[config.mk]
export PLATFORM = ihp-sg13g2
export DESIGN_NAME = axil_master_cmd
export DESIGN_NICKNAME = d
export VERILOG_FILES = /design/src/rtl/axil_pkg.sv /design/src/rtl/axil_master_cmd.sv
export SDC_FILE = /design/constraint.sdc
export NUM_CORES = 1
export LEC_CHECK = 0
export ABC_AREA = 1
export BUFFER_PORTS_ARGS = -buffer_cell sg13g2_buf_1
export CORE_UTILIZATION = 38
export CTS_CLUSTER_SIZE = 6
export DETAILED_ROUTE_END_ITERATION = 7
export GPL_ROUTABILITY_DRIVEN = 0
export PLACE_DENSITY = 0.63
export SLEW_MARGIN = 20
export SYNTH_ARGS = -nofsm -noshare
export SYNTH_HDL_FRONTEND = slang
export SYNTH_SLANG_ARGS = --single-unit
[constraint.sdc]
create_clock -name M_AXI_ACLK -period 1.5 [get_ports M_AXI_ACLK]
set_clock_uncertainty 0.1 [all_clocks]
set_input_delay 0.075 -clock M_AXI_ACLK [delete_from_list [all_inputs] [get_ports M_AXI_ACLK]]
set_output_delay 0.075 -clock M_AXI_ACLK [all_outputs]
set_load 0.05 [all_outputs]
[src/rtl/axil_pkg.sv]
// Shared definitions for the AXI4-Lite command initiator: FSM states,
// AXI response encodings and the fixed protection attribute.
package axil_pkg;

  typedef enum logic [2:0] {
    S_IDLE,
    S_WR,
    S_WR_B,
    S_RD_AR,
    S_RD_R
  } axil_state_e;

  localparam logic [1:0] RESP_OKAY   = 2'b00;
  localparam logic [1:0] RESP_EXOKAY = 2'b01;
  localparam logic [1:0] RESP_SLVERR = 2'b10;
  localparam logic [1:0] RESP_DECERR = 2'b11;

  localparam logic [2:0] PROT_DEFAULT = 3'b000;

endpackage

[src/rtl/axil_master_cmd.sv]
// AXI4-Lite initiator: converts one local command into a single AXI4-Lite
// write or read, one transaction in flight, completion returned as a pulse.
module axil_master_cmd
  import axil_pkg::*;
#(
  parameter int C_M_AXI_ADDR_WIDTH = 4,
  parameter int C_M_AXI_DATA_WIDTH = 32
) (
  input  logic                            M_AXI_ACLK,
  input  logic                            M_AXI_ARESET,
  input  logic                            cmd_valid,
  output logic                            cmd_ready,
  input  logic                            cmd_write,
  input  logic [C_M_AXI_ADDR_WIDTH-1:0]   cmd_addr,
  input  logic [C_M_AXI_DATA_WIDTH-1:0]   cmd_wdata,
  input  logic [C_M_AXI_DATA_WIDTH/8-1:0] cmd_wstrb,
  output logic                            rsp_valid,
  output logic [C_M_AXI_DATA_WIDTH-1:0]   rsp_rdata,
  output logic [1:0]                      rsp_resp,
  output logic [C_M_AXI_ADDR_WIDTH-1:0]   M_AXI_AWADDR,
  output logic [2:0]                      M_AXI_AWPROT,
  output logic                            M_AXI_AWVALID,
  input  logic                            M_AXI_AWREADY,
  output logic [C_M_AXI_DATA_WIDTH-1:0]   M_AXI_WDATA,
  output logic [C_M_AXI_DATA_WIDTH/8-1:0] M_AXI_WSTRB,
  output logic                            M_AXI_WVALID,
  input  logic                            M_AXI_WREADY,
  input  logic [1:0]                      M_AXI_BRESP,
  input  logic                            M_AXI_BVALID,
  output logic                            M_AXI_BREADY,
  output logic [C_M_AXI_ADDR_WIDTH-1:0]   M_AXI_ARADDR,
  output logic [2:0]                      M_AXI_ARPROT,
  output logic                            M_AXI_ARVALID,
  input  logic                            M_AXI_ARREADY,
  input  logic [C_M_AXI_DATA_WIDTH-1:0]   M_AXI_RDATA,
  input  logic [1:0]                      M_AXI_RRESP,
  input  logic                            M_AXI_RVALID,
  output logic                            M_AXI_RREADY
);

  localparam int STRB_W = C_M_AXI_DATA_WIDTH / 8;

  axil_state_e                   r_state, w_state_nxt;
  logic                          r_cmd_ready, w_cmd_ready_nxt;
  logic                          r_awvalid, w_awvalid_nxt;
  logic                          r_wvalid, w_wvalid_nxt;
  logic                          r_arvalid, w_arvalid_nxt;
  logic                          r_bready, w_bready_nxt;
  logic                          r_rready, w_rready_nxt;
  logic                          r_rsp_valid, w_rsp_valid_nxt;
  logic [C_M_AXI_ADDR_WIDTH-1:0] r_addr, w_addr_nxt;
  logic [C_M_AXI_DATA_WIDTH-1:0] r_wdata, w_wdata_nxt;
  logic [STRB_W-1:0]             r_wstrb, w_wstrb_nxt;
  logic [C_M_AXI_DATA_WIDTH-1:0] r_rsp_rdata, w_rsp_rdata_nxt;
  logic [1:0]                    r_rsp_resp, w_rsp_resp_nxt;
  logic                          w_accept;

  assign w_accept = cmd_valid && r_cmd_ready;

  always_comb begin
    w_state_nxt     = r_state;
    w_addr_nxt      = r_addr;
    w_wdata_nxt     = r_wdata;
    w_wstrb_nxt     = r_wstrb;
    w_awvalid_nxt   = 1'b0;
    w_wvalid_nxt    = 1'b0;
    w_arvalid_nxt   = 1'b0;
    w_rsp_valid_nxt = 1'b0;
    w_rsp_rdata_nxt = r_rsp_rdata;
    w_rsp_resp_nxt  = r_rsp_resp;

    case (r_state)
      S_IDLE: begin
        if (w_accept) begin
          w_addr_nxt  = cmd_addr;
          w_wdata_nxt = cmd_wdata;
          w_wstrb_nxt = cmd_wstrb;
          if (cmd_write) begin
            w_state_nxt   = S_WR;
            w_awvalid_nxt = 1'b1;
            w_wvalid_nxt  = 1'b1;
          end else begin
            w_state_nxt   = S_RD_AR;
            w_arvalid_nxt = 1'b1;
          end
        end
      end
      // AW and W retire independently; B phase starts once both are done
      S_WR: begin
        w_awvalid_nxt = r_awvalid && !M_AXI_AWREADY;
        w_wvalid_nxt  = r_wvalid && !M_AXI_WREADY;
        if (!w_awvalid_nxt && !w_wvalid_nxt) begin
          w_state_nxt = S_WR_B;
        end
      end
      S_WR_B: begin
        if (M_AXI_BVALID) begin
          w_state_nxt     = S_IDLE;
          w_rsp_valid_nxt = 1'b1;
          w_rsp_rdata_nxt = '0;
          w_rsp_resp_nxt  = M_AXI_BRESP;
        end
      end
      S_RD_AR: begin
        w_arvalid_nxt = !M_AXI_ARREADY;
        if (M_AXI_ARREADY) begin
          w_state_nxt = S_RD_R;
        end
      end
      S_RD_R: begin
        if (M_AXI_RVALID) begin
          w_state_nxt     = S_IDLE;
          w_rsp_valid_nxt = 1'b1;
          w_rsp_rdata_nxt = M_AXI_RDATA;
          w_rsp_resp_nxt  = M_AXI_RRESP;
        end
      end
      default: w_state_nxt = S_IDLE;
    endcase

    w_bready_nxt    = (w_state_nxt == S_WR_B);
    w_rready_nxt    = (w_state_nxt == S_RD_R);
    // Held low for the completion cycle so it returns one cycle after rsp_valid
    w_cmd_ready_nxt = (w_state_nxt == S_IDLE) && (r_state == S_IDLE);
  end

  always_ff @(posedge M_AXI_ACLK) begin
    if (M_AXI_ARESET) begin
      r_state     <= S_IDLE;
      r_cmd_ready <= 1'b1;
      r_awvalid   <= 1'b0;
      r_wvalid    <= 1'b0;
      r_arvalid   <= 1'b0;
      r_bready    <= 1'b0;
      r_rready    <= 1'b0;
      r_rsp_valid <= 1'b0;
      r_addr      <= '0;
      r_wdata     <= '0;
      r_wstrb     <= '0;
      r_rsp_rdata <= '0;
      r_rsp_resp  <= RESP_OKAY;
    end else begin
      r_state     <= w_state_nxt;
      r_cmd_ready <= w_cmd_ready_nxt;
      r_awvalid   <= w_awvalid_nxt;
      r_wvalid    <= w_wvalid_nxt;
      r_arvalid   <= w_arvalid_nxt;
      r_bready    <= w_bready_nxt;
      r_rready    <= w_rready_nxt;
      r_rsp_valid <= w_rsp_valid_nxt;
      r_addr      <= w_addr_nxt;
      r_wdata     <= w_wdata_nxt;
      r_wstrb     <= w_wstrb_nxt;
      r_rsp_rdata <= w_rsp_rdata_nxt;
      r_rsp_resp  <= w_rsp_resp_nxt;
    end
  end

  assign cmd_ready     = r_cmd_ready;
  assign rsp_valid     = r_rsp_valid;
  assign rsp_rdata     = r_rsp_rdata;
  assign rsp_resp      = r_rsp_resp;
  assign M_AXI_AWADDR  = r_addr;
  assign M_AXI_AWPROT  = PROT_DEFAULT;
  assign M_AXI_AWVALID = r_awvalid;
  assign M_AXI_WDATA   = r_wdata;
  assign M_AXI_WSTRB   = r_wstrb;
  assign M_AXI_WVALID  = r_wvalid;
  assign M_AXI_BREADY  = r_bready;
  assign M_AXI_ARADDR  = r_addr;
  assign M_AXI_ARPROT  = PROT_DEFAULT;
  assign M_AXI_ARVALID = r_arvalid;
  assign M_AXI_RREADY  = r_rready;

endmodule

Word-level counts from Yosys, hierarchy flattened. Index checks and enable logic that the tools add are counted.

Bitwise gates (word level): 0. $mul: 0. Equal/unequal tests: 8. Divide/modulo/power cells: 0. Reductions and logical operators: 15. Mux-type cells: 23. Order comparisons: 0. $add $sub $neg: 0. Shift-type cells: 0.

Operators by type and width (count): two-way mux 32 bit (2); case mux 32 bit (2 select lines) (1); two-way mux 3 bit (5); case mux 3 bit (5 select lines) (1); equality test 3 x 2 -> 1 bit (second input constant) (3); case mux 1 bit (2 select lines) (4); equality test 3 bit (second input constant) (2); logical NOT 3 bit (2); two-way mux 1 bit (6); two-way mux 2 bit (3); logical AND 1 bit (5); logical NOT 1 bit (5); != test 2 bit (second input constant) (2); case mux 2 bit (2 select lines) (1); equality test 3 x 1 -> 1 bit (second input constant) (1); AND reduction 3 bit (1); AND reduction 2 bit (1); nonzero test 2 bit (1).

Bits in read-only memories: 0. Memories: 0. Bits in latches: 0. Logic and storage cells: 59. Bits in registers: 84. Input port bits: 85. Output and inout bits: 91. Memory bits (writable): 0.

Longest topological paths before layout. Gate-level depths: netlist of the first run.

Depth in word-level cells: 8. Gate-level depth with buffers: 8. Gate-level depth less buffers: 7.

Worst setup path after synthesis of the first run. Ideal clock, no wire load.

Path kind: register to register. Start point: register r_state[2]. End point: register r_rsp_rdata[0], in the netlist rsp_rdata[0]. Data required time: 1.282 ns. Cell stages (with the launch flop): 8. Slack: 0.151 ns. Clock period less this slack: 1.349 ns. Library setup time: 0.118 ns. Buffers on the path: 1. Data arrival time: 1.132 ns. Cell sequence: dfrbpq_1 -> inv_1 -> nor3_2 -> nand2_2 -> nand2_1 -> buf_1 -> nand2_1 -> nor2b_1.

Longest elaborated chain between the ends: 3. Elaborated cells between the ends (all ways): 7. Those cells by class: eq/ne (4); mux (1); reduce/logical (2).

RTL lines: from (decl) (line axil_master_cmd.sv:43) `axil_state_e r_state, w_state_nxt;`; from (signal assigned) (line axil_master_cmd.sv:143) `r_state <= w_state_nxt;`; equality test 3 bit / equality test 3 x 2 -> 1 bit (equally long branches) (line axil_master_cmd.sv:72) `case (r_state)`; != test 2 bit (no line) / nonzero test 2 bit (equally long branches); AND reduction 3 bit (no line); to (signal assigned) (line axil_master_cmd.sv:154) `r_rsp_rdata <= w_rsp_rdata_nxt;`; to (decl) (line axil_master_cmd.sv:54) `logic [C_M_AXI_DATA_WIDTH-1:0] r_rsp_rdata, w_rsp_rdata_nxt;`.

Parallel ways exist; a longest one is shown, timed or not. A chain may end at the register's enable or synchronous reset.

Worst setup path in the final report of the first run.
Start point: register r_state[1]. End point: register r_wdata[7], in the netlist M_AXI_WDATA[7].

Longest elaborated chain between the ends: 2.

RTL lines: logical NOT 3 bit (line axil_master_cmd.sv:72); AND reduction 2 bit (no line); to (signal assigned) (line axil_master_cmd.sv:152) `r_wdata <= w_wdata_nxt;`; to (decl) (line axil_master_cmd.sv:52) `logic [C_M_AXI_DATA_WIDTH-1:0] r_wdata, w_wdata_nxt;`.

No other way between the ends.

==> results.ini, run 1 <==
[status]
status=complete, but fails checks
violations=fanout limit

[global_route]
grt_use_metal2=0.211
antenna_found_initial=0
grt_pass1_wl_um=29200
metal4_usage=0
grt_pass1_vias=4412
grt_overflow=0
grtUsageTotal=0.0848
grt_max_degree=17
use_metal3=0.136
top_usage_layer=Metal2

[critical_path]
cp_common_cell=nor2_1
crit_path_top_delay_cell=dfrbpq_1
cp_slowest_stage_delay_ps=230
arrival_ps=1460
endpoint_kind=register
cp_max_fo=8
required_ps=1600
criticalPathCategory=register to register
startpoint_type=register
path_cells=nor2_1 > nand2_1 > nor2_1 > buf_1 > buf_1 > nor2_1 > nor3_1

[yosys]
synth_top_cell_area_share=0.557
syn_inst=509
syn_area_per_cell_um2=14.3
yosys.area.top_type=dfrbpq_1
ys_seq_area_frac=0.557
synth_cell_types=16
yosys_warnings=1
ys_ff_latch=83
syn_area_um2=7300
synth_area_leaders=dfrbpq_1 56%, nand2_1 12%, nor2_1 9.1%

[sta]
finalWorstSetupSlack_ps=140
worst_pin_slew_ps=273
fin_tns_setup_ps=0
setup_viol=0
grt_setup_unrepaired=false
min_period_ps=1360
period_share=0.907
holdWs_ps=23.2
maxSlewViolCount=0
finalHoldViolCount=0
slew-limit-headroom=0.891
max_freq_mhz=735
drv_fanout=1

[clocking]
cts_made_buffers=17
clock_latency_ps=340
cts_tree=done
clock-root-buffer=buf_4
cts.sinks=83
cts.path.max_buffers=2
post-cts-setup-buffers=0
cts.clk_slew.worst_paths_ps=40
htree_levels=4

[detailed_routing]
drc=0
postRouteAntennaNets=0
dr_total_vias=4097
first_iter_violations=139
wl_um=18400
drtPass1Iterations=6
wl_per_cell_um=20.7
viasPerCell=4.61

[final_layout]
area_delta_synth_final_pct=51.7
final_common_cell=buf_1
num_antenna_cells=0
final_net_count=963
drive_gt1_frac=0.0259
layout_common_cells=217 x buf_1, 116 x nand2_1, 92 x nor2_1

[flow_run]
max-cap-violations=0

[floorplan]
design.core.area_um2=18800
start_util=0.388
die_h_um=174
die-area_um2=30100
die_x_um=174
ioPinCount=176
rows=36
tapCellCount=0

[place]
port_buffers=169
dp_slack_ps=164
post-dp-hpwl_um=13600

[pwr]
vdd_drop_max_v=0.00715
p_leak_nw=548
p_per_area_nw_per_um2=565

[hold_path]
holdCritPathClass=input port to register

-- cell usage after synthesis --
cell and n:
tielo 1, nand2_1 116, o21ai_1 3, nand2b_1 1, tiehi 1, buf_1 41
dfrbpq_1 83, nor2_1 92, nand3b_1 1, nand2_2 1, a21oi_1 5, nand3_1 38
nor2b_1 33, inv_1 51, nor3_1 41, nor3_2 1
-- routing by layer --
metal / part of all wire / routed length (µm)
Metal5: 0 / 0
Metal4: 0.013 / 240
Metal3: 0.46 / 8440
Metal2: 0.53 / 9760
-- where the power goes --
part,switching (mW),internal (mW),total (mW)
Sequential,0.0968,3.35,3.45
Combinational,0.914,0.454,1.37
Clock,0.613,0.831,1.44
-- timing repair --
item / in CTS / in global routing
hold endpoints to repair: 82 / 0
resized for setup: 0 / 1
hold buffers: 83 / 0
setup endpoints to repair: 0 / 1
-- kinds of logic after synthesis --
| family | count (synthesis) | synth area share |
|---|---|---|
| and+or+nand+nor | 324 | 0.353 |
| buffers and inverters | 92 | 0.0788 |
| DFF | 83 | 0.557 |
| AOI/OAI and AO/OA | 8 | 0.00994 |
| other | 2 | 0.00199 |
-- sequential cells by signal, summed over array words and instances, names as in the netlist, 2 cells and up --
| signal | flops |
|---|---|
| M_AXI_ARADDR | 4 |
| M_AXI_WDATA | 32 |
| M_AXI_WSTRB | 4 |
| r_state | 3 |
| rsp_rdata | 32 |
| rsp_resp | 2 |
-- final cells by class --
type	instances	area, µm²
fillers	1043	7730
flip-flops and latches	83	4070
repair buffers	304	2980
multi-input cells	332	2650
tie cells	89	646
clock buffers	17	392
inverters	51	278
clock inverters	13	70.8
-- through the flow --
stage | std cells | utilization | area (µm²) | total power, mW
detailed placement | 776 | 0.492 | 9250 | 4.71
CTS | 889 | 0.589 | 11100 | 6.31
floorplan | 596 | - | 7930 | 4.36
global placement | 776 | 0.492 | 9250 | 4.70
finish | 889 | 0.589 | 11100 | 6.26
global route | 889 | 0.589 | 11100 | 6.55
-- critical path: cells and delay by family (launching register included) --
kind | cells | cell delay (ps)
and+or+nand+nor | 5 | 490
buffers and inverters | 2 | 400
DFF | 1 | 230
-- path summary, 6_finish.rpt --
path	start	to	slack (ps)	cells past startpoint
setup / recovery	r_state[1]	M_AXI_WDATA[7]	140	7
hold / removal	M_AXI_ARREADY	r_state[0]	20	5
hold reg to reg	M_AXI_WDATA[29]	M_AXI_WDATA[29]	220	2
setup reg to reg	r_state[1]	M_AXI_WDATA[7]	140	7
(Power assumes the default switching activity.)
==> inputs of run 2 (changes only) <==
--- a/config.mk
+++ b/config.mk
@@ -7,11 +7,13 @@
 export LEC_CHECK = 0
 export ABC_AREA = 1
 export BUFFER_PORTS_ARGS = -buffer_cell sg13g2_buf_1
+export CORE_MARGIN = 24
 export CORE_UTILIZATION = 38
 export CTS_CLUSTER_SIZE = 6
 export DETAILED_ROUTE_END_ITERATION = 7
 export GPL_ROUTABILITY_DRIVEN = 0
 export PLACE_DENSITY = 0.63
+export REMOVE_ABC_BUFFERS = 1
 export SLEW_MARGIN = 20
 export SYNTH_ARGS = -nofsm -noshare
 export SYNTH_HDL_FRONTEND = slang
==> run 2 against run 1 <==
The run still ends with fanout limit unresolved. Worst hold slack better by 170 ps. Clock-buffer cell count unchanged. Sequential power about the same. Via count up 1.8%. Die area up 16%. Maximum frequency down 2.7%. Sequential cell count unchanged. Power up 0.28%. First-iteration DRC count up 61%. Critical endpoint is now M_AXI_WVALID. Largest power group unchanged.
==> results.ini, run 2 (synthesis gave the netlist of run 1 again) <==
[critical_path]
endpoint_kind=register  ; unchanged
reg2reg_to=M_AXI_WVALID  ; was M_AXI_WDATA[7]
required_ps=1620  ; was 1600 ps
reg2regPathDepth=7  ; unchanged
startpoint_type=input port  ; was register
rrSetupSlack_ps=130  ; was 140 ps
r2r_start=r_state[1]  ; unchanged
arrival_ps=1520  ; was 1460 ps
cp_max_fo=8  ; unchanged
crit_path_start=M_AXI_ARESET  ; was r_state[1]
criticalPathCategory=input port to register  ; was register to register
endpoint=M_AXI_WVALID  ; was M_AXI_WDATA[7]

[flow_run]
max-cap-violations=0  ; unchanged

[final_layout]
area_delta_synth_final_pct=52.7  ; was 51.7%
num_antenna_cells=0  ; unchanged
layout_common_cells=212 x buf_1, 115 x nand2_1, 91 x nor2_1, 87 x dlygate4sd3_1  ; was 217 x buf_1, 116 x nand2_1, 92 x nor2_1
final_net_count=966  ; was 963
fill_cells=1017  ; was 1043
final_common_cell=buf_1  ; unchanged
drive_gt1_frac=0.0325  ; was 0.0259
design_area_um2=11200  ; was 11100 µm²
stdcell_count=892  ; was 889

[pwr]
p_int_mw=4.66  ; was 4.64 mW
p_seq_frac=0.549  ; was 0.551
finalPower_mw=6.28  ; was 6.26 mW
switchingPower_mw=1.62  ; about the same
p_comb_frac=0.224  ; was 0.219
vdd_drop_max_v=0.00902  ; was 0.00715 V
p_clk_frac=0.227  ; was 0.231
p_leak_nw=549  ; was 548 nW
switching_share=0.258  ; was 0.259
p_per_area_nw_per_um2=563  ; was 565 nW/µm²

[floorplan]
die_x_um=187  ; was 174 µm
ioPinCount=176  ; unchanged
rows=36  ; unchanged
die-area_um2=34800  ; was 30100 µm²
die_h_um=187  ; was 174 µm
design.core.area_um2=18800  ; unchanged
start_util=0.388  ; unchanged
tapCellCount=0  ; unchanged

[global_route]
grt_pass1_vias=4308  ; was 4412
grt_max_degree=17  ; unchanged
grtUsageTotal=0.0763  ; was 0.0848
grt_pass1_wl_um=29500  ; was 29200 µm
grt_overflow=0  ; unchanged
antenna_found_initial=0  ; unchanged

[detailed_routing]
wl_per_cell_um=22.1  ; was 20.7 µm
dr_total_vias=4171  ; was 4097
drc=0  ; unchanged
first_iter_violations=224  ; was 139
viasPerCell=4.68  ; was 4.61
wl_metal4_um=285  ; was 240 µm
postRouteAntennaNets=0  ; unchanged
drtPass1Iterations=4  ; was 6
wl_metal2_um=10100  ; was 9760 µm
dr_wl_metal3_um=9310  ; was 8440 µm
wl_um=19700  ; was 18400 µm

[sta]
worst_pin_slew_ps=272  ; was 273 ps
slew-limit-headroom=0.891  ; about the same
maxSlewViolCount=0  ; unchanged
setup_viol=0  ; unchanged
max_freq_mhz=715  ; was 735 MHz
period_share=0.932  ; was 0.907
drv_fanout=1  ; unchanged
fin_tns_setup_ps=0  ; unchanged
finalHoldViolCount=0  ; unchanged
grt_setup_unrepaired=false  ; unchanged
min_period_ps=1400  ; was 1360 ps

[hold_path]
hold_start=cmd_wdata[22]  ; was M_AXI_ARREADY
holdCritPathClass=input port to register  ; unchanged

[clocking]
post-cts-setup-buffers=0  ; unchanged
cts.clk_slew.worst_paths_ps=40  ; about the same
clock-root-buffer=buf_4  ; unchanged
cts.sinks=83  ; unchanged
cts_made_buffers=17  ; unchanged
htree_levels=4  ; unchanged
cts_tree=done  ; unchanged
clock_latency_ps=340  ; about the same
cts.path.max_buffers=2  ; unchanged

[place]
post-dp-hpwl_um=15000  ; was 13600 µm
port_buffers=169  ; unchanged
place_inst=775  ; was 776
dpl_cell_area_um2=9260  ; was 9250 µm²

[status]
status=complete, but fails checks  ; unchanged
violations=fanout limit  ; unchanged

==> run 2: power by group through the flow <==
stage	Combinational, mW	Sequential [mW]	Clock [mW]
3_5_place_dp	1.26	3.47	0
2_1_floorplan	0.431	3.91	0
5_1_grt	1.53	3.46	1.55
6_report	1.41	3.44	1.42
4_1_cts	1.41	3.44	1.46
3_3_place_gp	1.25	3.47	0
==> run 2: area by class of cell <==
type                       instances  area [µm²]  area share
clock buffer                      17         392      0.0351
clock inverter                    13        70.8     0.00634
inverter                          51         278      0.0249
multi-input combinational        332        2650       0.238
sequential                        83        4070       0.365
tie                               89         646      0.0579
timing repair buffer             307        3050       0.273
==> run 2: metal layers <==
layer,global-route usage,share of wire,vias to the layer above
Metal4,0,0.014,2
Metal3,0.126,0.47,65
Metal5,0,0.00020,-
Metal2,0.186,0.51,1817
Metal1,-,-,2287
==> run 2: worst min-delay path by stage <==
stage / endpoint / slack [ps] / depth (start not counted)
5_1_grt: M_AXI_WSTRB[3] / 150 / 4
6_report: M_AXI_WDATA[22] / 190 / 4
4_1_cts: M_AXI_ARADDR[1] / 170 / 4
2_1_floorplan: r_state[0] / 30 / 1
3_5_place_dp: M_AXI_WDATA[20] / 160 / 3
3_3_place_gp: M_AXI_WDATA[24] / 150 / 3
==> run 2: repair_timing <==
item / 4_1_cts / 5_1_grt
resized for setup: 0 / 3
hold buffers: 87 / 0
hold endpoints to repair: 81 / 0
endpoints found under the setup margin: 0 / 2
==> run 2: critical path: stages <==
cell and delay (ps):
dlygate4sd3_1 360, buf_1 160, inv_1 150, buf_2 160, nand3b_1 140, a21oi_1 80, dlygate4sd3_1 370
==> run 2: metrics by stage <==
| step | hold slack [ps] | utilization | setup WS (ps) |
|---|---|---|---|
| detailed placement | 156 | 0.492 | 172 |
| CTS | 172 | 0.592 | 52.1 |
| finish | 189 | 0.593 | 102 |
| floorplan | 27.7 | - | -971 |
| global route | 155 | 0.593 | 8.33 |
| global placement | 154 | 0.492 | 194 |
